==> config.mk <==
export PLATFORM = ihp-sg13g2
export DESIGN_NAME = fetch_stage
export DESIGN_NICKNAME = d
export VERILOG_FILES = /design/src/rtl/fetch_stage.sv
export SDC_FILE = /design/constraint.sdc
export NUM_CORES = 1
export LEC_CHECK = 0
export BUFFER_PORTS_ARGS = -buffer_cell sg13g2_buf_2
export CAP_MARGIN = 20
export CORE_MARGIN = 35
export CORE_UTILIZATION = 57
export DETAILED_ROUTE_END_ITERATION = 8
export PLACE_DENSITY = 0.87
export SYNTH_ARGS = -nofsm -noshare
export SYNTH_HDL_FRONTEND = slang
export SYNTH_SLANG_ARGS = --single-unit
==> constraint.sdc <==
create_clock -name Clk -period 3.8 [get_ports Clk]
set_clock_uncertainty 0.1 [all_clocks]
set_input_delay 0.38 -clock Clk [delete_from_list [all_inputs] [get_ports Clk]]
set_output_delay 0.38 -clock Clk [all_outputs]
set_load 0.01 [all_outputs]
==> src/rtl/fetch_stage.sv <==
// rtl/fetch_stage.sv - program counter and IF/ID register for the fetch stage
module fetch_stage #(
    parameter logic [31:0] RESET_PC = 32'h0000_0000,
    parameter int          CNT_W    = 16
) (
    input  logic             Clk,
    input  logic             Rst,
    input  logic             Stall,
    input  logic             Branch_taken,
    input  logic [31:0]      Branch_target,
    output logic [31:0]      Rom_addr,
    output logic             Rom_en,
    input  logic [31:0]      Rom_data,
    input  logic             Imiss,
    output logic [31:0]      Inst_out,
    output logic [31:0]      Pc_out,
    output logic             Valid_out,
    output logic             Misalign,
    output logic [CNT_W-1:0] Miss_cycles
);

    typedef enum logic [1:0] {
        BOOT = 2'd0,
        RUN  = 2'd1,
        MISS = 2'd2,
        HALT = 2'd3
    } state_t;

    state_t      state;
    logic [31:0] pc;

    logic fetching;
    logic target_aligned;

    assign fetching       = (state == RUN) || (state == MISS);
    assign target_aligned = (Branch_target[1:0] == 2'b00);

    // ROM is addressed straight from the PC; reads are suppressed whenever
    // decode is stalled or the stage is not actively fetching.
    assign Rom_addr = pc;
    assign Rom_en   = !Rst && !Stall && fetching;

    // PC, state machine, IF/ID register and the saturating miss counter.
    always_ff @(posedge Clk) begin
        if (Rst) begin
            pc          <= RESET_PC;
            state       <= BOOT;
            Inst_out    <= 32'h0;
            Pc_out      <= 32'h0;
            Valid_out   <= 1'b0;
            Misalign    <= 1'b0;
            Miss_cycles <= '0;
        end else begin
            case (state)
                BOOT: begin
                    state <= RUN;
                end
                RUN, MISS: begin
                    // A cycle spent waiting on the ROM counts even when a
                    // redirect arrives in that same cycle.
                    if (state == MISS && !Stall && Miss_cycles != '1) begin
                        Miss_cycles <= Miss_cycles + CNT_W'(1);
                    end
                    if (Branch_taken) begin
                        Valid_out <= 1'b0;
                        if (target_aligned) begin
                            pc    <= Branch_target;
                            state <= RUN;
                        end else begin
                            Misalign <= 1'b1;
                            state    <= HALT;
                        end
                    end else if (!Stall) begin
                        if (Imiss) begin
                            Valid_out <= 1'b0;
                            state     <= MISS;
                        end else begin
                            Inst_out  <= Rom_data;
                            Pc_out    <= pc;
                            Valid_out <= 1'b1;
                            pc        <= pc + 32'd4;
                            state     <= RUN;
                        end
                    end
                end
                default: begin
                    Valid_out <= 1'b0;
                end
            endcase
        end
    end

endmodule

== Yosys cells after proc, flatten, opt, wreduce, memory -nomap -nowiden ==
Index checks and enable logic that the tools add are counted.

* Logic and storage cells: 51
* Bits in registers: 116
* Input port bits: 69

* Bitwise logic cells: 5
* Reduce and logical (&&, ||, !) cells: 17
* Eq/ne operators: 7
* Add/sub/neg operators: 2
* Multiplexer cells: 13

{| class="wikitable"
|+ Operator list
! operator !! number
|-
| 32-bit 2-to-1 mux || 4
|-
| 32-bit by 3-bit adder with 32-bit output, second input constant || 1
|-
| 16-bit by 1-bit adder with 16-bit output, second input constant || 1
|-
| 16-bit != test, second input constant || 1
|-
| 2-bit 2-to-1 mux || 4
|-
| 4-bit AND reduction || 2
|-
| 2-bit AND reduction || 3
|-
| 1-bit inverter || 5
|-
| 1-bit logical AND || 4
|-
| 2-bit logical NOT || 2
|-
| 2-bit by 1-bit != test with 1-bit output, second input constant || 2
|-
| 2-bit one-hot mux with 2 select lines || 1
|-
| 1-bit 2-to-1 mux || 3
|-
| 3-bit != test, second input constant || 1
|-
| 3-bit AND reduction || 1
|-
| 2-bit by 1-bit == test with 1-bit output, second input constant || 1
|-
| 2-bit == test, second input constant || 1
|-
| 1-bit logical NOT || 2
|-
| 2-bit != test, second input constant || 1
|-
| 1-bit one-hot mux with 2 select lines || 1
|-
| 2-bit nonzero test || 1
|-
| 2-bit OR reduction || 1
|-
| 1-bit logical OR || 1
|}

== Longest topological paths before layout ==
Gate-level depths: netlist of the first run.

* Depth in word-level cells: 4
* Depth in mapped cells: 8

== Worst setup path after synthesis of the first run ==
Ideal clock, no wire load.

* Path kind: input-to-reg
* Start point: in Stall
* End point: reg pc[11] (netlist: Rom_addr[11])
* Buffers on the path: 3
* Stages: 8
* Data arrival time: 1,275 ps
* Setup slack: 2,299 ps
* Path through: buf_1 > nor3_1 > a21oi_1 > or2_1 > buf_8 > buf_1 > o21ai_1 > a21oi_1

* Word-level cells in the longest chain between the ends: 2

{| class="wikitable"
|+ RTL lines
! element !! line !! RTL
|-
| from (decl) || 8 || <nowiki>input logic Stall,</nowiki>
|-
| 2-bit by 1-bit != test with 1-bit output (no source line) || -- ||
|-
| 4-bit AND reduction (no source line) || -- ||
|-
| to (signal assigned) || 67 || <nowiki>pc <= Branch_target;</nowiki>
|-
| to (signal assigned) || 81 || <nowiki>pc <= pc + 32'd4;</nowiki>
|-
| to (decl) || 30 || <nowiki>logic [31:0] pc;</nowiki>
|}

No other way between the ends.
A chain may end at the register's enable or synchronous reset.

== Worst setup path after layout of the first run ==
* Start point: reg state[1]
* End point: reg Inst_out[27]

* Word-level cells in the longest chain between the ends: 3
* Elaborated cells between the ends (all ways): 4

{| class="wikitable"
|+ RTL lines
! element !! line !! RTL
|-
| from (decl) || 29 || <nowiki>state_t state;</nowiki>
|-
| from (signal assigned) || 47 || <nowiki>state <= BOOT;</nowiki>
|-
| from (signal assigned) || 56 || <nowiki>state <= RUN;</nowiki>
|-
| from (signal assigned) || 68 || <nowiki>state <= RUN;</nowiki>
|-
| 2-bit by 1-bit == test with 1-bit output or 2-bit == test (tied branches) || 54 || <nowiki>case (state)</nowiki>
|-
| 2-bit OR reduction (*) || 54 ||
|-
| 4-bit AND reduction (no source line) (*) || -- ||
|-
| to (signal assigned) || 78 || <nowiki>Inst_out <= Rom_data;</nowiki>
|-
| to (decl) || 15 || <nowiki>output logic [31:0] Inst_out,</nowiki>
|}

Mark *: on every way between the ends. The rest lies on a longest branch, timed or not.

==> results of run 1 <==
## stage by stage
stage                     instance area (sq um)  utilization [%]  power, mW  hold WS [ns]  std cells
after CTS                                 14100             77.6       2.87       0.00859       1055
after global placement                    13200             72.6       1.86         0.183        994
final                                     14200             78.2       2.88        0.0295       1061
after global routing                      14200             78.2       2.97       0.00144       1061
after detailed placement                  13200             72.6       1.87         0.185        994
after floorplan                           11700                -       1.80         0.192        807
## cells in the final DEF, fill, tap and decap left out, types with 2 or more instances in the layout
| master | netlist | final |
|---|---|---|
| nor3_1 | 13 | 13 |
| buf_1 | 34 | 63 |
| xor2_1 | 6 | 6 |
| or2_1 | 4 | 4 |
| buf_2 | 12 | 183 |
| nor4_1 | 4 | 4 |
| buf_4 | 7 | 33 |
| mux2_1 | 2 | 2 |
| or3_1 | 2 | 2 |
| and4_1 | 6 | 6 |
| a21oi_1 | 104 | 104 |
| a22oi_1 | 12 | 12 |
| dfrbpq_1 | 116 | 116 |
| nand3_1 | 17 | 17 |
| nor2b_1 | 8 | 8 |
| nor4_2 | 3 | 3 |
| nor2_1 | 43 | 43 |
| nand4_1 | 16 | 16 |
| and2_1 | 13 | 13 |
| and3_1 | 9 | 9 |
| a221oi_1 | 12 | 12 |
| nand2_1 | 145 | 145 |
| xnor2_1 | 6 | 6 |
| dlygate4sd3_1 | 0 | 6 |
| o21ai_1 | 48 | 48 |
| nand2b_1 | 15 | 15 |
| buf_8 | 5 | 16 |
| tiehi | 1 | 116 |
| inv_1 | 24 | 36 |
## path summary, 6_finish.rpt
| check | startpoint | to | slack (ns) | cells after the start |
|---|---|---|---|---|
| setup / recovery | state[1] | Inst_out[27] | 1.91 | 8 |
| hold / removal | Rom_data[14] | Inst_out[14] | 0.03 | 3 |
| setup reg to reg | state[1] | Inst_out[27] | 1.91 | 8 |
| hold reg to reg | Misalign | Misalign | 0.19 | 2 |
## routing by layer
| metal | up-vias | track usage (%) |
|---|---|---|
| Metal5 | - | 0 |
| Metal4 | 0 | 0.0305 |
| Metal3 | 160 | 13.1 |
| Metal2 | 2772 | 22.7 |
| Metal1 | 3050 | - |
## power by group
part | switching (mW) | internal [mW] | total, mW
combinational | 0.0991 | 0.0621 | 0.161
sequential | 0.0145 | 1.68 | 1.70
clock | 0.388 | 0.633 | 1.02
## sequential cells by signal, summed over array words and instances, names as in the netlist
signal and count:
state 2, Pc_out 32, Misalign 1, Miss_cycles 16, Inst_out 32, Rom_addr 32, Valid_out 1
## layout make-up
| cell class | instances | share of cell area, % |
|---|---|---|
| inverter | 24 | 0.917 |
| tie | 116 | 5.91 |
| clock inverter | 12 | 0.458 |
| sequential | 116 | 39.9 |
| multi-input combinational | 492 | 31.3 |
| timing repair buffer | 252 | 15.6 |
| clock buffer | 49 | 6.01 |
## cell families (layout without fill, tap and decap cells)
group / Yosys count / count (layout)
DFF: 116 / 116
buffers and inverters: 83 / 337
muxes: 2 / 2
AOI/OAI and AO/OA: 177 / 177
and+or+nand+nor: 301 / 301
xor gates and xnor gates: 12 / 12
other: 1 / 116
## repair_timing
| item | in CTS | in global routing |
|---|---|---|
| hold endpoints to repair | 0 | 6 |
| gates resized for setup | 0 | 0 |
| hold buffers | 0 | 6 |
## worst max-delay path: stages (launching register included)
cell and delay [ns]:
dfrbpq_1 0.28, xor2_1 0.23, and2_1 0.20, buf_1 0.20, buf_1 0.20, buf_1 0.19, buf_1 0.20, nand2_1 0.09
a21oi_1 0.09
==> summary by stage, run 1 <==
Die
The number of rows created at floorplan is 35. The initial utilization of the core area, before any placement, comes to 59.6%. The top-level port count is 184.

The area of the die is 0.0433 sq mm. The height of the die is 208 microns. During tapcell insertion the tool placed 0 well taps. The total core area is 0.0182 sq mm. The die width is 208 microns.

Timing
Setup repair after global routing left no endpoint under its margin. In the finished design, the share of the clock period the worst path needs comes to 49.6%. The slew at the pin closest to its max-slew limit is 0.670 ns. Counting I/O delays and the setup requirement, the final critical path takes 1.89 ns. The highest attainable clock frequency is 0.530 GHz.

The final-layout setup total negative slack is 0 ns. The worst path meets setup with 1.91 ns of slack. Setup violations remaining at the end of the flow were counted as 0. The max-fanout violation count is 1. The number of hold violations in the final report is 0. The final max-slew violation count is 0. The normalized max-slew margin is 73.3%.

Global routing
Entering global routing, the biggest net connects 17 pins. The combined global-route utilization of all metal layers is 8.72%. The number of antenna violations at the first check in global routing is 0. The via count of the first global-routing pass is 5871. The remaining global-route overflow is 0. The wire length of the first global-routing pass is 42.3 mm.

Drt
The first-pass iteration count of the detailed router is 5. The detailed-routed wire length on Metal3 is 12.2 mm. The remaining antenna violation count is 0.

The total routed wire length on the Metal2 layer is 16.0 mm. The Metal4 routed wirelength is 804 microns. The highest signal layer in the routed design is Metal4. For this block, the initial DRC count from the detailed router was 399. The via total after detailed routing is 5982. The final layout contains routed wiring with a total length of 29.1 mm. After detailed routing, the average wire length per cell comes to 27.4 microns. After detailed routing, the number of remaining DRC violations is 0. The vias per cell is 5.64.

Power and ir drop
For this design the ratio of total power to cell area is 202 mW/mm^2. The static leakage power is 323 nW. The maximum vdd drop is 0.00632 V.

Outcome
The flow ran to the end, but the final reports show violations. The final reports fail on max-fanout violations.

Placed design
The total half-perimeter wirelength after legalization and detailed placement is 23.2 mm. At the end of routability-driven placement, the weighted congestion stood at 0.572. Timing analysis after detailed placement gives a worst setup slack of 1.77 ns.

Input and output buffers added on the ports amount to 183.

Critical path
The critical path class is flop to flop. The critical path endpoint category is a flop. STA classifies the critical path startpoint as a flop. The data arrival time of the worst path is 2.08 ns.

The largest fanout on the critical path is 8. For the worst setup path, the data required time is 3.99 ns.

Layout
The post-synthesis to final-layout area growth is 31.1%. The layout net count is 1120. The sequential cells in the finished layout cover a total of 0.00568 sq mm.

The count of inserted antenna diode cells is 0. The area occupied by multi-input gates is 0.00445 sq mm. The count of filler cells inserted in the layout is 827. The share of post-route cells with drive strength above 1 is 22.2%.

Synth
The number of register bits inferred by synthesis is 116. The mux contribution to synthesized area is 0.334%. The combined area of all synthesized cells is 0.0109 sq mm. The number of unique standard cell types used by synthesis is 33. The share of the synthesized area in the top cell type is 52.3%. Ranked by instance count, the synthesized netlist is headed by nand2_1, dfrbpq_1, a21oi_1. Summing the areas of all and, or, nand and nor instances in the mapped netlist gives 23.4% of the synthesized area.

Ranked by total cell area, the synthesized netlist is headed by dfrbpq_1, nand2_1, a21oi_1, o21ai_1, nor2_1. Summed over all instances, the cell type with the most area after synthesis is dfrbpq_1. After Yosys synthesis, XOR and XNOR cells account for 1.60% of the synthesized area. The cell count after synthesis is 692. The main combinational cell family by area after synthesis is simple AND/OR/NAND/NOR gates. Sequential elements use 52.3% of the synthesized area. The synthesized-area fraction occupied by ao, oa, aoi and oai cells is 15.6%. The most used flip-flop cell after synthesis is dfrbpq_1. The average footprint of a synthesized cell is 15.7 sq um. The warning count from the yosys run is 1. The most common cell in the synthesized netlist is nand2_1.

Flow run
The tool flagged a number of max-cap violations equal to 0.

Clock network
The clock tree from TritonCTS is done. Clock-pin slew was measured on the worst setup and hold paths at 0.04 ns. The largest buffer count on any clock path is 3.

The number of levels in the clock H-tree is 5. Clock tree synthesis selected as its root buffer the cell buf_4. The total CTS buffers is 49.

The clock reaches the later pin of the worst-skew pair after 0.43 ns. The number of setup buffers added after CTS is 0. The number of clock sinks is 116.

Worst hold path
The type of the tightest min-delay check is primary input to flop.
Power figures use the tool's default switching activity.
==> run 2, diff against run 1 <==
- ABC_AREA: not set -> 1
- CORE_UTILIZATION: 57 -> 52
- PLACE_DENSITY: 0.87 -> 0.81
- clock period: 3.8 -> 1.9 ns (I/O delays scaled with it)
==> run 2 against run 1 <==
- the flow finishes with violations (max-fanout violations, negative setup slack)
- non-clock buffer count is 79 higher
- combinational power grew to 4.5 times the previous value
- critical path depth up 8
- power grew to 2.7 times the previous value
- global-route usage up 0.51 points
- design area rose by 9.1%
- via count grew 2.8%
- die area increased by 1.4%
- setup slack got worse by 2.3 ns
- sequential power up 110%
- critical path type unchanged
==> summary by stage, run 2 <==
Power and ir drop
The total power per unit cell area is 505 mW/mm^2. Overall power consumption after layout is estimated at 7.85 mW. The part of the power in registers is 46.0%. Summed over all nets, the switching power comes to 1.51 mW. The proportion of power drawn by the clock network is 44.8%.

In this run, the combinational gates consume 9.2% of the power. In this run switching power makes up 19.3% of total power. The internal power consumption is 6.34 mW. VDD sags by at most 0.0553 V. Summed over all cells, the static leakage comes to 354 nW.

Timing
The final-layout setup total negative slack is -3.06 ns. Setup violations remaining at the end of the flow were counted as 11. Static timing analysis puts the maximum clock frequency at 0.430 GHz. The number of hold violations in the final report is 0.

Setup repair after global routing could not meet its margin everywhere. The worst path in the final design needs a cycle of 2.33 ns, including I/O delays and setup. Across all hold checks on the routed design, the worst slack comes to 0.00703 ns.

The slew at the pin closest to its max-slew limit is 0.222 ns. The max-fanout violation count is 1. Dividing the final minimum period by the clock period gives 122%. The final max-slew violation count is 0. Once routing completed, OpenROAD measured the worst setup slack at -0.427 ns.

Headroom to the max-slew limit came out at 91.1%.

Critical path
In this design, the stage delay of the slowest critical-path cell is 0.18 ns. The most used cell along the critical path is nor3_2. The slowest cell on the critical path is dfrbpq_2.

STA classifies the critical path endpoint as a flop. The required time of the critical path is 2.03 ns. Along the worst path, the maximum fanout reaches 7. The data arrival time of the worst path is 2.46 ns. The logic depth of the worst register-to-register path is 16. The signal on the critical path passes through nand3_1, nor3_2, nand4_1, nor3_2, nand4_1, nor3_2, nand4_1, nor3_2, nand4_1, nor3_2, buf_8, nand2_2, buf_1, nor2b_1, o21ai_1, a21oi_1.

The critical path class is flop to flop. The count of buffering cells on the critical path with inverters included is 2. The beginning of the worst register-to-register path is Rom_addr[4]. The cell family with the largest share of critical-path delay is simple AND/OR/NAND/NOR gates. The reg-to-reg endpoint is Rom_addr[29]. For flop-to-flop paths, the worst setup slack is -0.43 ns. STA classifies the critical path startpoint as a flop.

Die
The die is 210 microns wide. For this configuration, the core starts out at a cell density of 53.4%. The die covers 0.0439 sq mm. For this design the top-level I/O count stands at 184. The number of rows created at floorplan is 36. The core region is 0.0189 sq mm. From bottom edge to top edge, the die measures 210 microns. The well-tap cell count is 0.

Global routing
In this run the most used layer during global routing was Metal2. The first global-routing pass estimated 46.0 mm of wire. For this run, global-route usage on Metal4 was measured as 0.243%. The fraction of Metal2 tracks used by global routing is 23.3%. Global routing consumed, over all layers together, 9.22% of the routing resources. The number of antenna violations at the first check in global routing is 0.

Global routing consumed, on the Metal3 layer, 14.3% of the routing resources. The pin count of the biggest net entering global routing is 17. The via count of the first global-routing pass was 6024. For this run the aggregate overflow at the end of global routing stands at 0.

Placed design
The number of input and output port buffers inserted is 183. Summing all placed instances gives a cell area of 0.0130 sq mm. The weighted congestion reported at the end of routability-driven placement is 0.603. The total instance count after detailed placement is 987. The wire-length estimate of the detail-placed layout is 21.4 mm.

Drt
The routed wire length per instance is 29.0 microns. Summed over all nets, wire length on Metal3 after detailed routing comes to 13.6 mm. The routed design uses 1.45 mm of Metal4 wire. The pre-antenna-repair detailed-routing pass consisted of 4 iterations. After detailed routing, the number of remaining DRC violations is 0.

The violation count after the first detailed-routing iteration is 409. The wire length after detailed routing is 32.0 mm. The vias per cell is 5.57.

The remaining antenna violation count is 0. The detailed router put a total of 16.9 mm of wire on Metal2. For this block, the via count after detailed routing is 6152.

Synth
The number of unique standard cell types used by synthesis is 24. The mapped netlist covers 0.0101 sq mm. The average footprint of a synthesized cell is 15.8 sq um. The warning count from the yosys run is 1.

The number of register bits inferred by synthesis is 116. By area the synthesized netlist is led by dfrbpq_1, a21oi_1, o21ai_1, inv_1, nand2_1. Sequential elements use 56.1% of the synthesized area.

The share of the synthesized area in the top cell type is 56.1%. The most used flip-flop cell after synthesis is dfrbpq_1. Counting instances in the post-synthesis netlist gives the leading cell types as dfrbpq_1, a21oi_1, inv_1, o21ai_1, nand2_1.

Of all cell types, the one taking the most synthesized area is dfrbpq_1. Among all cell types in the netlist, the one instantiated most often is dfrbpq_1. Synthesis produced a netlist whose cell count is 640.

Clock network
The clock tree from TritonCTS is done. The H-tree was split into 5 levels. Clock-pin slew was measured on the worst setup and hold paths at 0.03 ns. The tree is rooted in a buf_8. Clock tree synthesis inserted a total of 49 buffers. The largest buffer count on any clock path is 3. The clock latency on the worst-skew pair is 0.36 ns. The number of clock sinks is 116.

Layout
The share of post-route cells with drive strength above 1 is 25.8%. In the final layout, the multi-input gates occupy 0.00373 sq mm. The cell area after layout is 0.0155 sq mm. The count of cells in the finished layout, fillers not included, comes to 1104. The count of filler cells inserted in the layout is 669. The layout net count is 1163. The library cell used most frequently in the layout, excluding fill and tap cells, is buf_2. From synthesis to final layout, the design area changed by 53.6%. In the final layout, flip-flops and latches occupy 0.00569 sq mm. 0 antenna diodes ended up in the layout. The top cell types in the final layout, fill and taps aside, are buf_2, tiehi, dfrbpq_1.

Outcome
The final reports fail on max-fanout violations, negative setup slack. The run finished, with violations left.

Flow run
Across the run, the number of max-cap violations was 0.

Worst hold path
The worst hold path terminates at state[0]. Along the worst hold path, the cell count comes to 4. The type of the tightest min-delay check is primary input to flop. The start point of the worst min-delay path is Imiss.
[run 2: changes by cell type after synthesis, sizes merged, moves of 10 or more]
cell | before | now
nor2 | 43 | 30
a22oi | 12 | 1
nand2 | 145 | 47
o21ai | 48 | 97
a21o | 1 | 17
buf | 58 | 43
inv | 24 | 97
nor3 | 13 | 27
nand2b | 15 | 5
and2 | 13 | 0
nand4 | 16 | 6
[run 2: routing by layer]
layer / vias to the layer above / share of wire, %
Metal1: 3026 / -
Metal2: 2894 / 53
Metal3: 232 / 43
Metal4: 0 / 4.5
Metal5: - / 0
[run 2: cell families after synthesis]
family	Yosys count	share of synthesized area (%)
flip-flops	116	56.1
XOR/XNOR	14	2.01
buffers and inverters	140	8.37
AO/OA/AOI/OAI	226	21.3
AND/OR/NAND/NOR	143	12.1
other	1	0.0717
[run 2: worst max-delay path by stage]
stage | cells after the start | slack (ns) | from | to
2_1_floorplan | 14 | -0.52 | Rom_addr[4] | Rom_addr[28]
3_3_place_gp | 15 | -0.21 | Rom_addr[4] | Rom_addr[28]
3_5_place_dp | 15 | -0.31 | Rom_addr[3] | Rom_addr[28]
4_1_cts | 15 | -0.35 | Rom_addr[4] | Rom_addr[28]
5_1_grt | 16 | -0.66 | Rom_addr[4] | Rom_addr[29]
6_report | 16 | -0.43 | Rom_addr[4] | Rom_addr[29]
[run 2: cell type report]
| class | instances | area share, % |
|---|---|---|
| inverter | 97 | 3.42 |
| tie | 116 | 5.42 |
| multi-input combinational | 383 | 24.0 |
| timing repair buffer | 331 | 20.5 |
| sequential | 116 | 36.6 |
| clock buffer | 49 | 9.68 |
| clock inverter | 12 | 0.420 |
[run 2: tightest hold or removal path, cell delays in order]
cell and delay, ns:
buf_2 0.06, nand3_1 0.04, a22oi_1 0.06, nor2_1 0.05
[run 2: power by group through the flow]
| stage | Combinational [mW] | Clock, mW | Sequential (mW) |
|---|---|---|---|
| final | 0.724 | 3.51 | 3.61 |
| after global routing | 0.797 | 3.65 | 3.62 |
| after detailed placement | 0.621 | 0 | 3.63 |
| after CTS | 0.686 | 3.50 | 3.60 |
| after global placement | 0.610 | 0 | 3.62 |
| after floorplan | 0.291 | 0 | 3.65 |
[run 2: through the flow]
stage / utilization [%] / setup WS (ns)
floorplan: - / -0.517
global placement: 68.6 / -0.207
detailed placement: 68.6 / -0.315
CTS: 80.9 / -0.346
global route: 82.1 / -0.656
finish: 82.1 / -0.427
[run 2: what timing repair did]
action | 4_1_cts | 5_1_grt
pin swaps | 0 | 13
hold buffers | 41 | 1
setup endpoints to repair | 12 | 30
endpoints found under the hold margin | 44 | 1
resized for setup | 3 | 40
setup buffers | 10 | 14
==> run 3, diff against run 2 <==
- CORE_MARGIN: 35 -> 20
==> run 3 against run 2 <==
- the flow still finishes with violations (max-fanout violations, negative setup slack)
- global-route usage increased by 2.2 points
- die area decreased by 27%
- non-clock buffer count increased by 11
- design area increased by 0.77%
- routed wire length decreased by 11%
- setup slack about the same
- register-to-register slack about the same
- sequential cell count unchanged
==> summary by stage, run 3 (synthesized netlist as in run 2, its figures left out) <==
Outcome
The run finished, with violations left. The checks that failed: max-fanout violations, negative setup slack.

Timing
The number of hold violations in the final report is 0. The final worst setup slack is -0.428 ns. Setup violations remaining at the end of the flow were counted as 14. On the final layout, the worst hold slack is 0.0197 ns. Setup repair after global routing could not meet its margin everywhere. The max-fanout violation count is 1. The minimum period implied by the final worst setup slack is 2.33 ns. The final critical path takes up 123% of the cycle.

The final max-slew violation count is 0. Based on the critical path, the design can be clocked at up to 0.430 GHz. At the pin with the least slew margin, the transition time is 0.284 ns. The worst pin sits at a relative slew slack of 88.7%.

Drt
The wire length after detailed routing is 28.4 mm. In this run, the number of DRC markers left after iteration 0 of detailed routing was 352. After detailed routing, the wire length on Metal2 is 15.1 mm.

After detailed routing, the average wire length per cell comes to 25.4 microns. The remaining antenna violation count is 0. The routed layout has 5995 vias. The detailed-routed wire length on Metal3 is 11.9 mm. The count of unresolved DRC violations after routing is 0. Summed over all nets, wire length on Metal4 after detailed routing comes to 1.43 mm.

The first detailed-routing pass ran for 5 iterations. After detailed routing, the number of vias per cell comes to 5.38.

Global routing
Entering global routing, the biggest net connects 17 pins. The remaining global-route overflow is 0. The via count of the first global-routing pass came to 6013. Global routing used 11.5% of the available tracks across all layers.

The first global-routing pass estimated 41.4 mm of wire. The number of antenna violations at the first check in global routing is 0.

Placed design
The count of buffers added on input and output ports is 183. In this run the cell area measured after placement is 0.0130 sq mm. The total half-perimeter wirelength after legalization and detailed placement is 18.5 mm. The weighted congestion reported at the end of routability-driven placement is 0.564.

Clock network
At the later pin of the worst-skew pair, clock insertion delay measures 0.36 ns. CTS built an H-tree with a depth of 5. The clock-pin slew on the worst setup and hold paths is 0.02 ns.

TritonCTS built the clock tree. The number of clock sinks is 116. The cell at the root of the clock tree is buf_8.

The total CTS buffers is 49. Counting along the longest clock path gives a buffer depth of 3.

Critical path
The required time of the critical path is 2.04 ns. The critical path is of the flop to flop type. The reg-to-reg endpoint is Rom_addr[28]. The worst register-to-register path has a setup slack of -0.43 ns. The critical path endpoint category is a flop. Measured in cells, the most critical reg-to-reg path has a length of 17. In this run the worst path has a maximum fanout of 8.

The data arrival time of the worst path is 2.46 ns. The beginning of the worst register-to-register path is Rom_addr[4]. The startpoint class of the critical path is a flop.

Worst hold path
The min-delay analysis places its worst path in the category primary input to flop. The worst hold path begins at Stall. The path with the worst hold slack has its endpoint at Miss_cycles[15]. Counting instances, the worst hold path has a depth of 4.

Die
The height of the die is 180 microns. The core region is 0.0189 sq mm. The die covers 0.0322 sq mm. For this configuration, the core starts out at a cell density of 53.4%.

The top-level port count is 184. The die width is 180 microns. During tapcell insertion the tool placed 0 well taps. The number of rows created at floorplan is 36.

Power and ir drop
In this run the static leakage power is 349 nW. The maximum vdd drop is 0.00930 V. The total power per unit cell area is 501 mW/mm^2.

Layout
From synthesis to final layout, the design area changed by 54.7%. The count of inserted antenna diode cells is 0. The share of post-route cells with drive strength above 1 is 25.9%. The final design utilization is 82.7%.

The top cell types in the final layout, fill and taps aside, are buf_2, tiehi, dfrbpq_1. Leaving out fill and tap cells, the most frequent cell in the layout is buf_2. The layout net count is 1174.

The cell area after layout is 0.0157 sq mm.

Flow run
The reported max-cap violation count is 0.
run 3: cell types whose count changed in the layout (fill, tap and decap cells not counted), moves of 2 or more:
cell / previous run / this run
nor2b_2: 7 / 5
buf_2: 189 / 192
nor2_2: 10 / 16
buf_1: 96 / 102
nand2_1: 42 / 44
nand2_2: 5 / 3
dlygate4sd3_1: 42 / 44
nor2b_1: 8 / 10
nor2_1: 20 / 14
run 3: repair_timing:
item,in CTS,in global routing
endpoints found under the hold margin,44,0
hold buffers,44,0
gates resized for setup,0,43
setup buffers,6,13
setup endpoints to repair,11,28
pin swaps,0,19
gates cloned,0,0
run 3: worst max path at each step:
stage,start,to,cells after the start
floorplan,Rom_addr[4],Rom_addr[28],14
global placement,Rom_addr[4],Rom_addr[28],15
detailed placement,Rom_addr[4],Rom_addr[28],15
CTS,Rom_addr[3],Rom_addr[28],15
global route,Rom_addr[4],Rom_addr[28],17
finish,Rom_addr[4],Rom_addr[28],17
run 3: routing by layer:
| metal | GRT usage, % | part of all wire (%) |
|---|---|---|
| Metal5 | 0 | 0.032 |
| Metal4 | 0.966 | 5.1 |
| Metal3 | 17.1 | 42 |
| Metal2 | 29.3 | 53 |
run 3: power breakdown:
group          total [mW]  internal, mW  switching [mW]
clock network        3.52          2.51            1.01
logic               0.716         0.302           0.414
registers            3.61          3.53          0.0739
run 3: final cells by class:
class                      instances  area (sq um)
clock buffer                      49          1500
clock inverter                    12          65.3
fill                             666          3280
inverter                          97           532
multi-input combinational        383          3740
sequential                       116          5690
tie                              116           842
timing repair buffer             342          3290
run 3: through the flow:
step / setup slack (ns) / TNS (ns) / power (mW) / instances
2_1_floorplan: -0.517 / -3.47 / 3.94 / 755
5_1_grt: -0.640 / -8.08 / 8.06 / 1115
3_5_place_dp: -0.342 / -2.23 / 4.23 / 992
4_1_cts: -0.345 / -2.32 / 7.77 / 1103
3_3_place_gp: -0.195 / -1.01 / 4.22 / 992
6_report: -0.428 / -3.17 / 7.84 / 1115
run 3: worst max-delay path: stages, from the launching register on:
cell	delay, ns
dfrbpq_2	0.18
nand3_1	0.11
nor3_2	0.11
nand4_1	0.18
nor3_2	0.12
nand4_1	0.12
buf_2	0.12
nor3_2	0.09
nand4_1	0.10
buf_2	0.11
nor3_2	0.10
nand4_1	0.17
nor3_2	0.12
buf_8	0.11
nand2_2	0.05
xnor2_1	0.11
o21ai_1	0.12
a21oi_1	0.08
